This design was run with a modified .lib file in place of the original IHP SG13G2 PDK's. Gate delays, capacitances and power were changed (see the excerpt below), so these are not the results of the original IHP SG13G2. The PDK's .lef, .gds and wire RC files are unchanged.

[src/rtl/register_file.sv]
// 2**ADDR_WIDTH x DATA_WIDTH register file: two asynchronous read ports, one synchronous write port.
// Define REGFILE_BYPASS_EN to forward same-cycle write data onto a matching read port.
module register_file #(
    parameter int DATA_WIDTH = 32,
    parameter int ADDR_WIDTH = 5
) (
    input  logic                  clk,
    input  logic                  rst,
    input  logic [ADDR_WIDTH-1:0] RL,
    input  logic [ADDR_WIDTH-1:0] RR,
    input  logic [ADDR_WIDTH-1:0] RD,
    input  logic [DATA_WIDTH-1:0] RD_data,
    input  logic                  write,
    output logic [DATA_WIDTH-1:0] RL_data,
    output logic [DATA_WIDTH-1:0] RR_data
);

    localparam int DEPTH = 2 ** ADDR_WIDTH;

    logic [DATA_WIDTH-1:0] regs_q [DEPTH];
    logic [DATA_WIDTH-1:0] regs_d [DEPTH];

    // NOTE: regs_d starts as a copy of regs_q so every path assigns it and no latch is inferred.
    always_comb begin
        regs_d = regs_q;
        if (write) begin
            regs_d[RD] = RD_data;
        end
    end

    // NOTE: the array is cleared on reset because reads after reset must return 0, so it cannot map to reset-less RAM.
    always_ff @(posedge clk) begin
        if (rst) begin
            for (int i = 0; i < DEPTH; i++) begin
                regs_q[i] <= '0;
            end
        end else begin
            // NOTE: non-blocking so every read in this edge sees pre-edge state.
            regs_q <= regs_d;
        end
    end

`ifdef REGFILE_BYPASS_EN
    logic fwd_active;

    always_comb begin
        fwd_active = write && !rst;
        RL_data    = regs_q[RL];
        RR_data    = regs_q[RR];
        if (fwd_active && (RL == RD)) begin
            RL_data = RD_data;
        end
        if (fwd_active && (RR == RD)) begin
            RR_data = RD_data;
        end
    end
`else
    always_comb begin
        RL_data = regs_q[RL];
        RR_data = regs_q[RR];
    end
`endif

endmodule

[config.mk]
export PLATFORM = ihp-sg13g2
export DESIGN_NAME = register_file
export DESIGN_NICKNAME = d
export VERILOG_FILES = /design/src/rtl/register_file.sv
export SDC_FILE = /design/constraint.sdc
export NUM_CORES = 2
export LEC_CHECK = 0
export BUFFER_PORTS_ARGS = -buffer_cell sg13g2_buf_2
export CAP_MARGIN = 20
export CORE_ASPECT_RATIO = 0.9
export CORE_MARGIN = 20
export CORE_UTILIZATION = 55
export CTS_CLUSTER_SIZE = 8
export DETAILED_ROUTE_END_ITERATION = 10
export LIB_FILES = /design/modified/sg13g2_stdcell_typ_1p20V_25C.lib
export PLACE_DENSITY = 0.78
export SYNTH_ARGS = -nofsm -noshare
export SYNTH_HDL_FRONTEND = slang
export SYNTH_SLANG_ARGS = --single-unit
[constraint.sdc]
create_clock -name clk -period 7.62 [get_ports clk]
set_clock_uncertainty 0.2 [all_clocks]
set_input_delay 1.524 -clock clk [delete_from_list [all_inputs] [get_ports clk]]
set_output_delay 1.524 -clock clk [all_outputs]
set_load 0.005 [all_outputs]
[ihp-sg13g2_excerpts/config.mk]
# From ihp-sg13g2/config.mk (excerpt)
# A value set with ?= is a default, which the design's own settings replace.
export DONT_USE_CELLS += \
sg13g2_lgcp_1 \
sg13g2_sighold \
sg13g2_slgcp_1 \
sg13g2_dfrbp_2
export MIN_ROUTING_LAYER    ?= Metal2
export MAX_ROUTING_LAYER    ?= Metal5
[ihp-sg13g2_excerpts/tech.lef]
# From ihp-sg13g2/lef/sg13g2_tech.lef (excerpt)
LAYER Metal2
  TYPE ROUTING ;
  DIRECTION VERTICAL ;
  PITCH 0.48 ;
  WIDTH 0.20 ;
END Metal2
LAYER Metal3
  TYPE ROUTING ;
  DIRECTION HORIZONTAL ;
  PITCH 0.42 ;
  WIDTH 0.20 ;
END Metal3
LAYER Metal4
  TYPE ROUTING ;
  DIRECTION VERTICAL ;
  PITCH 0.48 ;
  WIDTH 0.20 ;
END Metal4
LAYER Metal5
  TYPE ROUTING ;
  DIRECTION HORIZONTAL ;
  PITCH 0.42 ;
  WIDTH 0.20 ;
END Metal5
# From ihp-sg13g2/lef/sg13g2_stdcell.lef (excerpt)
SITE CoreSite
  CLASS CORE ;
  SIZE 0.48 BY 3.78 ;
END CoreSite
[ihp-sg13g2_excerpts/setRC.tcl]
# From ihp-sg13g2/setRC.tcl (excerpt)
# kohm/um and pF/um, for estimates until the routed wires are extracted.
set_layer_rc -layer Metal2 -resistance 2.53519E-03 -capacitance 1.69121E-04
set_layer_rc -layer Metal3 -resistance 1.54329E-03 -capacitance 1.82832E-04
set_layer_rc -layer Metal4 -resistance 6.31424E-04 -capacitance 1.66454E-04
set_layer_rc -layer Metal5 -resistance 6.84051E-04 -capacitance 8.57431E-05
set_wire_rc -signal -resistance 2.07259E-03 -capacitance 1.73072E-04
set_wire_rc -clock -resistance 2.48603E-03 -capacitance 1.44812E-04
[ihp-sg13g2_excerpts/modified/cells.lib]
/* modified .lib (not the original values) */
/* Excerpt of the modified library that the flow read. It holds, for a selection of cell families,
   the type with the most total area after synthesis. Some cells of the worst setup path after
   synthesis are included. Delay tables are given for some arcs of that path, cut to the rows and
   columns near its slews and loads. Where several tables fit an arc's edges, the slowest sets its
   delay; tables that set no delay on this path are left out. Further tables are examples, with
   their first few index points only. Everything else is left out. */
/* /design/modified/sg13g2_stdcell_typ_1p20V_25C.lib (modified) */
library (sg13g2_stdcell_typ_1p20V_25C) {
  delay_model : table_lookup;
  capacitive_load_unit (1,pf);
  leakage_power_unit : "1pW";
  time_unit : "1ns";
  voltage_unit : "1V";
  nom_voltage : 1.2;
  power_lut_template (POWER_7x7ds1) {
    variable_1 : input_transition_time;
    variable_2 : total_output_net_capacitance;
  }
  lu_table_template (TIMING_DELAY_7x7ds1) {
    variable_1 : input_net_transition;
    variable_2 : total_output_net_capacitance;
  }
  power_lut_template (passive_POWER_7x1ds1) {
    variable_1 : input_transition_time;
  }
  cell (sg13g2_a21oi_1) {
    area : 9.072;
    cell_leakage_power : 78.9891;
    pin (Y) {
      direction : "output";
      function : "!((A1*A2)+B1)";
    }
    pin (A1) {
      direction : "input";
      capacitance : 0.00325503;
    }
    pin (A2) {
      direction : "input";
      capacitance : 0.00329345;
    }
    pin (B1) {
      direction : "input";
      capacitance : 0.00310855;
    }
  }
  cell (sg13g2_a22oi_1) {
    area : 10.8486;
    pin (Y) {
      direction : "output";
      function : "!((A1*A2)+(B1*B2))";
      timing () {
        related_pin : "A2";
        timing_sense : negative_unate;
        timing_type : combinational;
        when : "(A1 * B1)";
        cell_rise (TIMING_DELAY_7x7ds1) {
          index_1 ("0.0186, 0.0966");
          index_2 ("0.001, 0.0234");
          values ( \
            "0.0724419, 0.226761", \
            "0.107896, 0.266622" \
          );
        }
      }
    }
    pin (A1) {
      direction : "input";
      capacitance : 0.0033519;
    }
    pin (A2) {
      direction : "input";
      capacitance : 0.00334335;
    }
    pin (B1) {
      direction : "input";
      capacitance : 0.0032809;
    }
    pin (B2) {
      direction : "input";
      capacitance : 0.00325662;
    }
  }
  cell (sg13g2_and2_1) {
    area : 9.072;
    cell_leakage_power : 83.9421;
    pin (X) {
      direction : "output";
      function : "(A*B)";
      timing () {
        related_pin : "A";
        timing_sense : positive_unate;
        timing_type : combinational;
        cell_rise (TIMING_DELAY_7x7ds1) {
          index_1 ("0.0186, 0.0966");
          index_2 ("0.001, 0.0234, 0.039");
          values ( \
            "0.115358, 0.235043, 0.311086", \
            "0.171368, 0.292746, 0.368657" \
          );
        }
      }
    }
    pin (A) {
      direction : "input";
      capacitance : 0.00325448;
    }
    pin (B) {
      direction : "input";
      capacitance : 0.00324623;
    }
  }
  cell (sg13g2_buf_1) {
    area : 7.2576;
    cell_leakage_power : 83.8409;
    pin (X) {
      direction : "output";
      function : "A";
    }
    pin (A) {
      direction : "input";
      capacitance : 0.00310084;
    }
  }
  cell (sg13g2_buf_2) {
    area : 9.072;
    pin (X) {
      direction : "output";
      function : "A";
      timing () {
        related_pin : "A";
        timing_sense : positive_unate;
        timing_type : combinational;
        cell_rise (TIMING_DELAY_7x7ds1) {
          index_1 ("0.0186, 0.0966");
          index_2 ("0.001, 0.0468");
          values ( \
            "0.081299, 0.182993", \
            "0.135587, 0.238848" \
          );
        }
      }
    }
    pin (A) {
      direction : "input";
      capacitance : 0.00358839;
    }
  }
  cell (sg13g2_buf_4) {
    area : 14.5152;
    pin (X) {
      direction : "output";
      function : "A";
      timing () {
        related_pin : "A";
        timing_sense : positive_unate;
        timing_type : combinational;
        cell_rise (TIMING_DELAY_7x7ds1) {
          index_1 ("0.0966, 0.174");
          index_2 ("0.001, 0.0936, 0.156");
          values ( \
            "0.163215, 0.274563, 0.338063", \
            "0.206, 0.320934, 0.384189" \
          );
        }
      }
    }
    pin (A) {
      direction : "input";
      capacitance : 0.00507195;
    }
  }
  cell (sg13g2_dfrbpq_1) {
    area : 48.9888;
    cell_leakage_power : 229.732;
    pin (Q) {
      direction : "output";
      function : "IQ";
      timing () {
        related_pin : "CLK";
        timing_sense : non_unate;
        timing_type : rising_edge;
        cell_rise (TIMING_DELAY_7x7ds1) {
          index_1 ("0.0186, 0.0966, 0.174");
          index_2 ("0.001, 0.0234, 0.039");
          values ( \
            "0.275109, 0.389939, 0.466175", \
            "0.341234, 0.457076, 0.533516", \
            "0.386412, 0.50204, 0.578461" \
          );
        }
      }
    }
    pin (CLK) {
      direction : "input";
      capacitance : 0.00357289;
      internal_power () {
        rise_power (passive_POWER_7x1ds1) {
          index_1 ("0.0186, 0.0966");
          values ( \
            "0.0111573, 0.0107671" \
          );
        }
      }
    }
    pin (D) {
      direction : "input";
      capacitance : 0.00183131;
    }
    pin (RESET_B) {
      direction : "input";
      capacitance : 0.00656179;
    }
    ff (IQ,IQN) {
      clear : "RESET_B'";
      clocked_on : "CLK";
      next_state : "D";
    }
  }
  cell (sg13g2_inv_1) {
    area : 5.4432;
    cell_leakage_power : 25.8313;
    pin (Y) {
      direction : "output";
      function : "!(A)";
      timing () {
        related_pin : "A";
        timing_sense : negative_unate;
        timing_type : combinational;
        cell_rise (TIMING_DELAY_7x7ds1) {
          index_1 ("0.0186, 0.0966, 0.174");
          index_2 ("0.001, 0.0234, 0.039");
          values ( \
            "0.0250889, 0.103574, 0.156327", \
            "0.0485967, 0.155402, 0.210257", \
            "0.0603403, 0.196457, 0.257709" \
          );
        }
      }
    }
    pin (A) {
      direction : "input";
      capacitance : 0.00335492;
    }
  }
  cell (sg13g2_mux2_1) {
    area : 18.144;
    cell_leakage_power : 150.267;
    pin (X) {
      direction : "output";
      function : "(!S*A0)+(S*A1)";
      internal_power () {
        related_pin : "S";
        rise_power (POWER_7x7ds1) {
          index_1 ("0.0186, 0.0966");
          index_2 ("0.001, 0.0234");
          values ( \
            "0.00735218, 0.00766047", \
            "0.0072782, 0.00757085" \
          );
        }
      }
    }
    pin (A0) {
      direction : "input";
      capacitance : 0.00291958;
    }
    pin (A1) {
      direction : "input";
      capacitance : 0.00302884;
    }
    pin (S) {
      direction : "input";
      capacitance : 0.00530283;
    }
  }
  cell (sg13g2_mux4_1) {
    area : 38.1024;
    pin (X) {
      direction : "output";
      function : "(A0*(!S0*!S1))+(A1*(S0*!S1))+(A2*(!S0*S1))+(A3*(S0*S1))";
      timing () {
        related_pin : "S0";
        timing_sense : negative_unate;
        timing_type : combinational;
        when : "(A2 * !A3 * S1)";
        cell_fall (TIMING_DELAY_7x7ds1) {
          index_1 ("0.0966, 0.174, 0.3294");
          index_2 ("0.001, 0.0234");
          values ( \
            "0.278969, 0.375125", \
            "0.309025, 0.405076", \
            "0.353249, 0.449073" \
          );
        }
      }
    }
    pin (A0) {
      direction : "input";
      capacitance : 0.00292152;
    }
    pin (A1) {
      direction : "input";
      capacitance : 0.00289773;
    }
    pin (A2) {
      direction : "input";
      capacitance : 0.0029201;
    }
    pin (A3) {
      direction : "input";
      capacitance : 0.00298495;
    }
    pin (S0) {
      direction : "input";
      capacitance : 0.00866122;
    }
    pin (S1) {
      direction : "input";
      capacitance : 0.00526895;
    }
  }
  cell (sg13g2_nand2_1) {
    area : 7.2576;
    cell_leakage_power : 70.6837;
    pin (Y) {
      direction : "output";
      function : "!(A*B)";
      internal_power () {
        related_pin : "B";
        rise_power (POWER_7x7ds1) {
          index_1 ("0.0186, 0.0966");
          index_2 ("0.001, 0.0234");
          values ( \
            "0.00201406, 0.00216639", \
            "0.00185655, 0.00202584" \
          );
        }
      }
    }
    pin (A) {
      direction : "input";
      capacitance : 0.00409802;
    }
    pin (B) {
      direction : "input";
      capacitance : 0.00422893;
    }
  }
  cell (sg13g2_nand4_1) {
    area : 10.8864;
    pin (Y) {
      direction : "output";
      function : "!(A*B*C*D)";
      timing () {
        related_pin : "A";
        timing_sense : negative_unate;
        timing_type : combinational;
        cell_fall (TIMING_DELAY_7x7ds1) {
          index_1 ("0.0966, 0.174, 0.3294");
          index_2 ("0.001, 0.0234");
          values ( \
            "0.114932, 0.371911", \
            "0.14035, 0.417788", \
            "0.17673, 0.500697" \
          );
        }
      }
    }
    pin (A) {
      direction : "input";
      capacitance : 0.00407686;
    }
    pin (B) {
      direction : "input";
      capacitance : 0.00427468;
    }
    pin (C) {
      direction : "input";
      capacitance : 0.00430128;
    }
    pin (D) {
      direction : "input";
      capacitance : 0.00425906;
    }
  }
  cell (sg13g2_nor2_1) {
    area : 7.2576;
    cell_leakage_power : 37.3156;
    pin (Y) {
      direction : "output";
      function : "!(A+B)";
      timing () {
        related_pin : "A";
        timing_sense : negative_unate;
        timing_type : combinational;
        cell_rise (TIMING_DELAY_7x7ds1) {
          index_1 ("0.0186, 0.0966, 0.174");
          index_2 ("0.001, 0.0234");
          values ( \
            "0.0763452, 0.314709", \
            "0.119411, 0.371353", \
            "0.142812, 0.420777" \
          );
        }
      }
    }
    pin (A) {
      direction : "input";
      capacitance : 0.00453061;
    }
    pin (B) {
      direction : "input";
      capacitance : 0.0043494;
    }
  }
  cell (sg13g2_o21ai_1) {
    area : 9.072;
    cell_leakage_power : 56.988;
    pin (Y) {
      direction : "output";
      function : "!((A1+A2)*B1)";
      timing () {
        related_pin : "A1";
        timing_sense : negative_unate;
        timing_type : combinational;
        cell_rise (TIMING_DELAY_7x7ds1) {
          index_1 ("0.0186, 0.0966, 0.174");
          index_2 ("0.001, 0.0234, 0.039");
          values ( \
            "0.116973, 0.391347, 0.579222", \
            "0.16686, 0.448056, 0.636426", \
            "0.199297, 0.496589, 0.685648" \
          );
        }
      }
    }
    pin (A1) {
      direction : "input";
      capacitance : 0.00418072;
    }
    pin (A2) {
      direction : "input";
      capacitance : 0.00414234;
    }
    pin (B1) {
      direction : "input";
      capacitance : 0.00397994;
    }
  }
  cell (sg13g2_or4_1) {
    area : 14.5152;
    cell_leakage_power : 105.493;
    pin (X) {
      direction : "output";
      function : "(A+B+C+D)";
      timing () {
        related_pin : "A";
        timing_sense : positive_unate;
        timing_type : combinational;
        cell_rise (TIMING_DELAY_7x7ds1) {
          index_1 ("0.0186, 0.0966, 0.174");
          index_2 ("0.001, 0.0234, 0.039");
          values ( \
            "0.131722, 0.267522, 0.353683", \
            "0.215729, 0.35123, 0.43742", \
            "0.273778, 0.411688, 0.497564" \
          );
        }
      }
    }
    pin (A) {
      direction : "input";
      capacitance : 0.00297603;
    }
    pin (B) {
      direction : "input";
      capacitance : 0.00287172;
    }
    pin (C) {
      direction : "input";
      capacitance : 0.00283405;
    }
    pin (D) {
      direction : "input";
      capacitance : 0.00273963;
    }
  }
  cell (sg13g2_tiehi) {
    area : 7.2576;
    cell_leakage_power : 40.0656;
    pin (L_HI) {
      direction : "output";
      function : "1";
    }
  }
}
(results with the modified .lib)
# Cells and area after synthesis, for the excerpt's cell types
[synth_cells_by_type]
columns = ["lib_cell", "count", "area_um2"]
rows = [
  ["dfrbpq_1", 1024, 50164.5],
  ["nand2_1", 2026, 14703.9],
  ["mux2_1", 622, 11285.6],
  ["a21oi_1", 994, 9017.6],
  ["mux4_1", 221, 8420.6],
  ["nor2_1", 424, 3077.2],
  ["buf_1", 397, 2881.3],
  ["buf_2", 205, 1859.8],
  ["or4_1", 126, 1828.9],
  ["o21ai_1", 134, 1215.6],
  ["a22oi_1", 102, 1106.6],
  ["nand4_1", 51, 555.2],
  ["buf_4", 35, 508.0],
  ["and2_1", 12, 108.9],
  ["inv_1", 2, 10.9],
  ["tiehi", 1, 7.3],
  ["types not in the excerpt (17)", 283, 4389.0],
  ["total", 6659, 111140.8],
]

# Cell delays on the worst setup path before layout
# OpenSTA, ideal clock, no wires.
[synth_launch]
path_type = "input port to output port"
port_arrival_ns = 1.5240
[synth_path_arcs]
columns = ["lib_cell", "arc", "edges", "in_slew_ns", "output_load_pF", "cell_delay_ns", "out_arrival_ns"]
rows = [
  ["buf_2", "A -> X", "rise -> rise", 0.0000, 0.0172, 0.1042, 1.6282],
  ["buf_2", "A -> X", "rise -> rise", 0.0665, 0.0299, 0.1795, 1.8078],
  ["buf_4", "A -> X", "rise -> rise", 0.1047, 0.0515, 0.2287, 2.0364],
  ["buf_4", "A -> X", "rise -> rise", 0.1004, 0.0831, 0.2642, 2.3006],
  ["buf_4", "A -> X", "rise -> rise", 0.1420, 0.1032, 0.3115, 2.6121],
  ["mux4_1", "S0 -> X", "rise -> fall", 0.1708, 0.0033, 0.3176, 2.9297],
  ["a22oi_1", "A2 -> Y", "fall -> rise", 0.0535, 0.0041, 0.1101, 3.0398],
  ["nand4_1", "A -> Y", "rise -> fall", 0.0988, 0.0050, 0.1617, 3.2015],
]
[synth_path_end]
t_arrival_ns = 3.2015
required_time_ns = 5.8960
slack_ns = 2.6945

(results with the modified .lib)
==> implementation parameters <==
Parameter                              Value

Logic synthesis
  Post-synthesis cell area    about 0.11 sq mm
  Share of synthesized area occupied by flip-flops and latches    0.4514
  Syn. warnings    1
  Total of flip-flops plus latches after synthesis    about 1000
  Post-synth top flop    sg13g2_dfrbpq_1
  Count of mapped cells out of synthesis    6659
  Number of unique standard cell types used by synthesis    33
  Per-instance average area after synthesis    between 15 and 20 sq um

Clocking
  Clock tree from TritonCTS    built
  CTS H-tree depth    5
  Worst skew pair latency    ~0.70 ns
  Number of CTS-inserted buffers    177
  Number of buffers inserted by post-CTS setup repair    0
  Clk Tree Root Cell    sg13g2_buf_16
  TritonCTS Sinks    around 1000
  Post-cts sizing count    0
  Buffer levels on the longest clock path    4
  Post-CTS Hold Buffers    0
  Clock transition at path regs    0.04 ns

Drt
  Metal2 Wirelength    approximately 140000 um
  Remaining design rule violation count    0
  DR vias    about 59000
  Length of the first detailed-routing pass in iterations    5
  Residual antenna-violating net count after detailed routing    0
  Number of DRC markers after the initial detailed-route iteration    6251
  Sum of Metal4 wire segment lengths after detailed routing    between 40000 and 50000 um
  Number of vias per cell    7.174
  Average wire per cell in the routed design    approximately 42 um
  Metal3 layer wire length in the routed design    approximately 160000 um
  DRT Wirelength    between 300000 and 400000 um

Floorplan
  I/O pin count    between 100 and 150
  Site Rows    112
  Die area    0.2397 sq mm
  Starting density of the core    0.5547
  Die span in x    between 500 and 600 um
  TAP cells    0
  Core ar.    0.2004 sq mm
  Die height    around 470 um

Pwr
  Power after layout    between 10 and 15 mW
  Switching power as a share of total power    0.2160
  Power per cell area    ~100 mW/mm^2
  P_int    approximately 10 mW
  Relative contribution of sequential cells to total power    0.577
  Switching power total    between 2 and 3 mW
  Leakage power    between 3000 and 4000 nW
  Worst ir drop on vdd    roughly 12 mV
  Proportion of power drawn by combinational gates    0.068
  Clock network power share    0.355

Finish
  FF/Latch Area    approximately 0.05 sq mm
  Synthesis-to-layout area growth    14.67%
  Ratio of cells with drive above 1 in the final layout    0.05992
  Total Nets Final    approximately 8200
  Number of inserted filler cells in the final layout    9736
  Max reg flops    about 1000
  Largest register by flop count    regs_q
  Area occupied by multi-input gates    roughly 0.054 sq mm
  Largest registers    regs_q: 1024 flops
  Number of standard cells in the layout, taps in and fillers out    8183
  Final design area excluding fillers    0.1274 sq mm

Critical path
  Critical Path Most Common Cell    sg13g2_buf_2
  Worst Setup End Kind    primary output
  Type of origin of the critical path    primary input
  Slowest cell on crit path    sg13g2_nand4_1
  Cell Chain, Critical Path    buf_2 > buf_1 > nand2b_1 > buf_2 > buf_2 > o21ai_1 > or4_1 > nand4_1 > buf_1 > buf_2
  Category of the most critical setup path    primary input to primary output
  Required time of the critical path    roughly 6 ns
  Worst path max stage delay    0.73 ns
  Critical path fanouts, max    8
  Critical path arrival    between 5 and 6 ns

Global route
  Pin count of the biggest net entering global routing    17
  Overall track demand over capacity in global routing    0.1807
  Initial antenna violation count    8
  GR Overflow Total    0
  Global-route wire length before repair    roughly 480000 um
  Vias in the first global route    54110

Timing
  Number of max-slew violations in the final report    0
  Worst Max-Slew Pin Slew    between 2 and 2.5 ns
  Pins over their fanout limit    1
  Crit path setup slack, layout    0.7719 ns
  Final count of hold timing violations    0
  Setup TNS after final layout    0 ns
  Final Cycle Share    0.8987
  Slew margin rel.    0.1743
  Max Fclk    146.0 MHz
  Unrepaired setup endpoints after global routing    false
  Minimum clock period    around 7 ns
  Setup violation total in the final timing report    0

Run
  Max-cap check violation count    0

Placement
  RD Place Congestion    0.5812
  Post-DP Area    about 0.12 sq mm
  I/O Buffers    between 100 and 150
  Worst setup slack after placement    roughly 0.96 ns
  Hpwl dp    265100 um
  Placed cell count    around 8000

Run status
  Violated checks    max-fanout violations
  Result of the run    finished, violations left

Worst hold path
  Min-delay worst type    register to register
## cell usage after synthesis (all sizes together) (11+ instances only)
master | count | share of area
a21oi | 1024 | 0.085
a22oi | 102 | 0.010
and2 | 12 | 0.00098
buf | 726 | 0.066
dfrbpq | 1024 | 0.45
mux2 | 622 | 0.10
mux4 | 221 | 0.076
nand2 | 2056 | 0.14
nand2b | 11 | 0.00090
nand3 | 12 | 0.00098
nand4 | 51 | 0.0050
nor2 | 440 | 0.029
nor2b | 14 | 0.0012
nor3 | 14 | 0.0021
nor4 | 25 | 0.0027
o21ai | 134 | 0.011
or2 | 20 | 0.0016
or3 | 15 | 0.0017
or4 | 126 | 0.016
## metal layers
metal,vias up,part of all wire,GRT usage
Metal5,-,0.014,0.005496
Metal4,302,0.13,0.03600
Metal3,4747,0.45,0.2934
Metal2,27820,0.41,0.4009
Metal1,25840,-,-
## per-stage QoR
| step | utilization | hold slack [ns] |
|---|---|---|
| final | 0.6361 | 0.3542 |
| after global routing | 0.6360 | 0.3732 |
| after CTS | 0.6359 | 0.3487 |
| after detailed placement | 0.5959 | 0.3303 |
| after global placement | 0.5959 | 0.3174 |
| after floorplan | - | 0.3033 |
## layout by cell type (no fill, tap or decap), types with 10 or more instances in the layout
| cell | n |
|---|---|
| sg13g2_nor3_2 | 14 |
| sg13g2_buf_4 | 10 |
| sg13g2_or3_1 | 15 |
| sg13g2_nor2_2 | 16 |
| sg13g2_buf_1 | 828 |
| sg13g2_mux2_1 | 622 |
| sg13g2_tiehi | 1024 |
| sg13g2_o21ai_1 | 134 |
| sg13g2_or2_1 | 20 |
| sg13g2_dfrbpq_1 | 1024 |
| sg13g2_nand4_1 | 51 |
| sg13g2_nand2_1 | 2026 |
| sg13g2_nand3_1 | 12 |
| sg13g2_a22oi_1 | 102 |
| sg13g2_buf_2 | 196 |
| sg13g2_a21oi_1 | 994 |
| sg13g2_nor2b_1 | 12 |
| sg13g2_and2_1 | 12 |
| sg13g2_nand2_2 | 30 |
| sg13g2_nor2_1 | 424 |
| sg13g2_nand2b_1 | 11 |
| sg13g2_nor4_1 | 22 |
| sg13g2_or4_1 | 126 |
| sg13g2_a21oi_2 | 30 |
| sg13g2_mux4_1 | 221 |
| sg13g2_buf_16 | 177 |
| sg13g2_buf_8 | 11 |
## power groups by stage
stage               Clock [mW]  Sequential (mW)  Combinational (mW)
finish                    4.55             7.39               0.877
global route              4.68             7.39               0.916
CTS                       4.48             7.39               0.836
detailed placement           0             7.49               0.832
global placement             0             7.49               0.820
floorplan                    0             7.48               0.587
## worst paths after layout
check	slack, ns	endpoint	depth (start not counted)	startpoint
setup / recovery	0.77	RL_data[12]	10	RL[3]
hold / removal	0.35	regs_q[226]	2	regs_q[226]
setup reg to reg	6.30	regs_q[182]	2	regs_q[182]
hold reg to reg	0.35	regs_q[226]	2	regs_q[226]
## critical path, delay by kind of cell
| family | cells | cell delay, ns |
|---|---|---|
| AOI/OAI and AO/OA | 1 | 0.28 |
| buffers and inverters | 6 | 1.63 |
| and+or+nand+nor | 3 | 1.67 |
## cells by family (layout without fill, tap and decap cells)
| kind of cell | Yosys count | in the layout | share of synthesized area |
|---|---|---|---|
| AND/OR/NAND/NOR | 2802 | 2802 | 0.1988 |
| AO/OA/AOI/OAI | 1260 | 1260 | 0.1059 |
| flip-flops | 1024 | 1024 | 0.4514 |
| multiplexers | 843 | 843 | 0.1773 |
| buffers and inverters | 729 | 1225 | 0.06648 |
| other | 1 | 1029 | 0.00006530 |
## area by class of cell
| cell class | instances | area share |
|---|---|---|
| Antenna cell | 5 | 0.0002135 |
| Clock buffer | 177 | 0.06300 |
| Sequential cell | 1024 | 0.3936 |
| Inverter | 3 | 0.0001424 |
| Multi-Input combinational cell | 4905 | 0.4204 |
| Tie cell | 1024 | 0.05831 |
| Timing Repair Buffer | 1045 | 0.06428 |
Power figures use the tool's default switching activity.
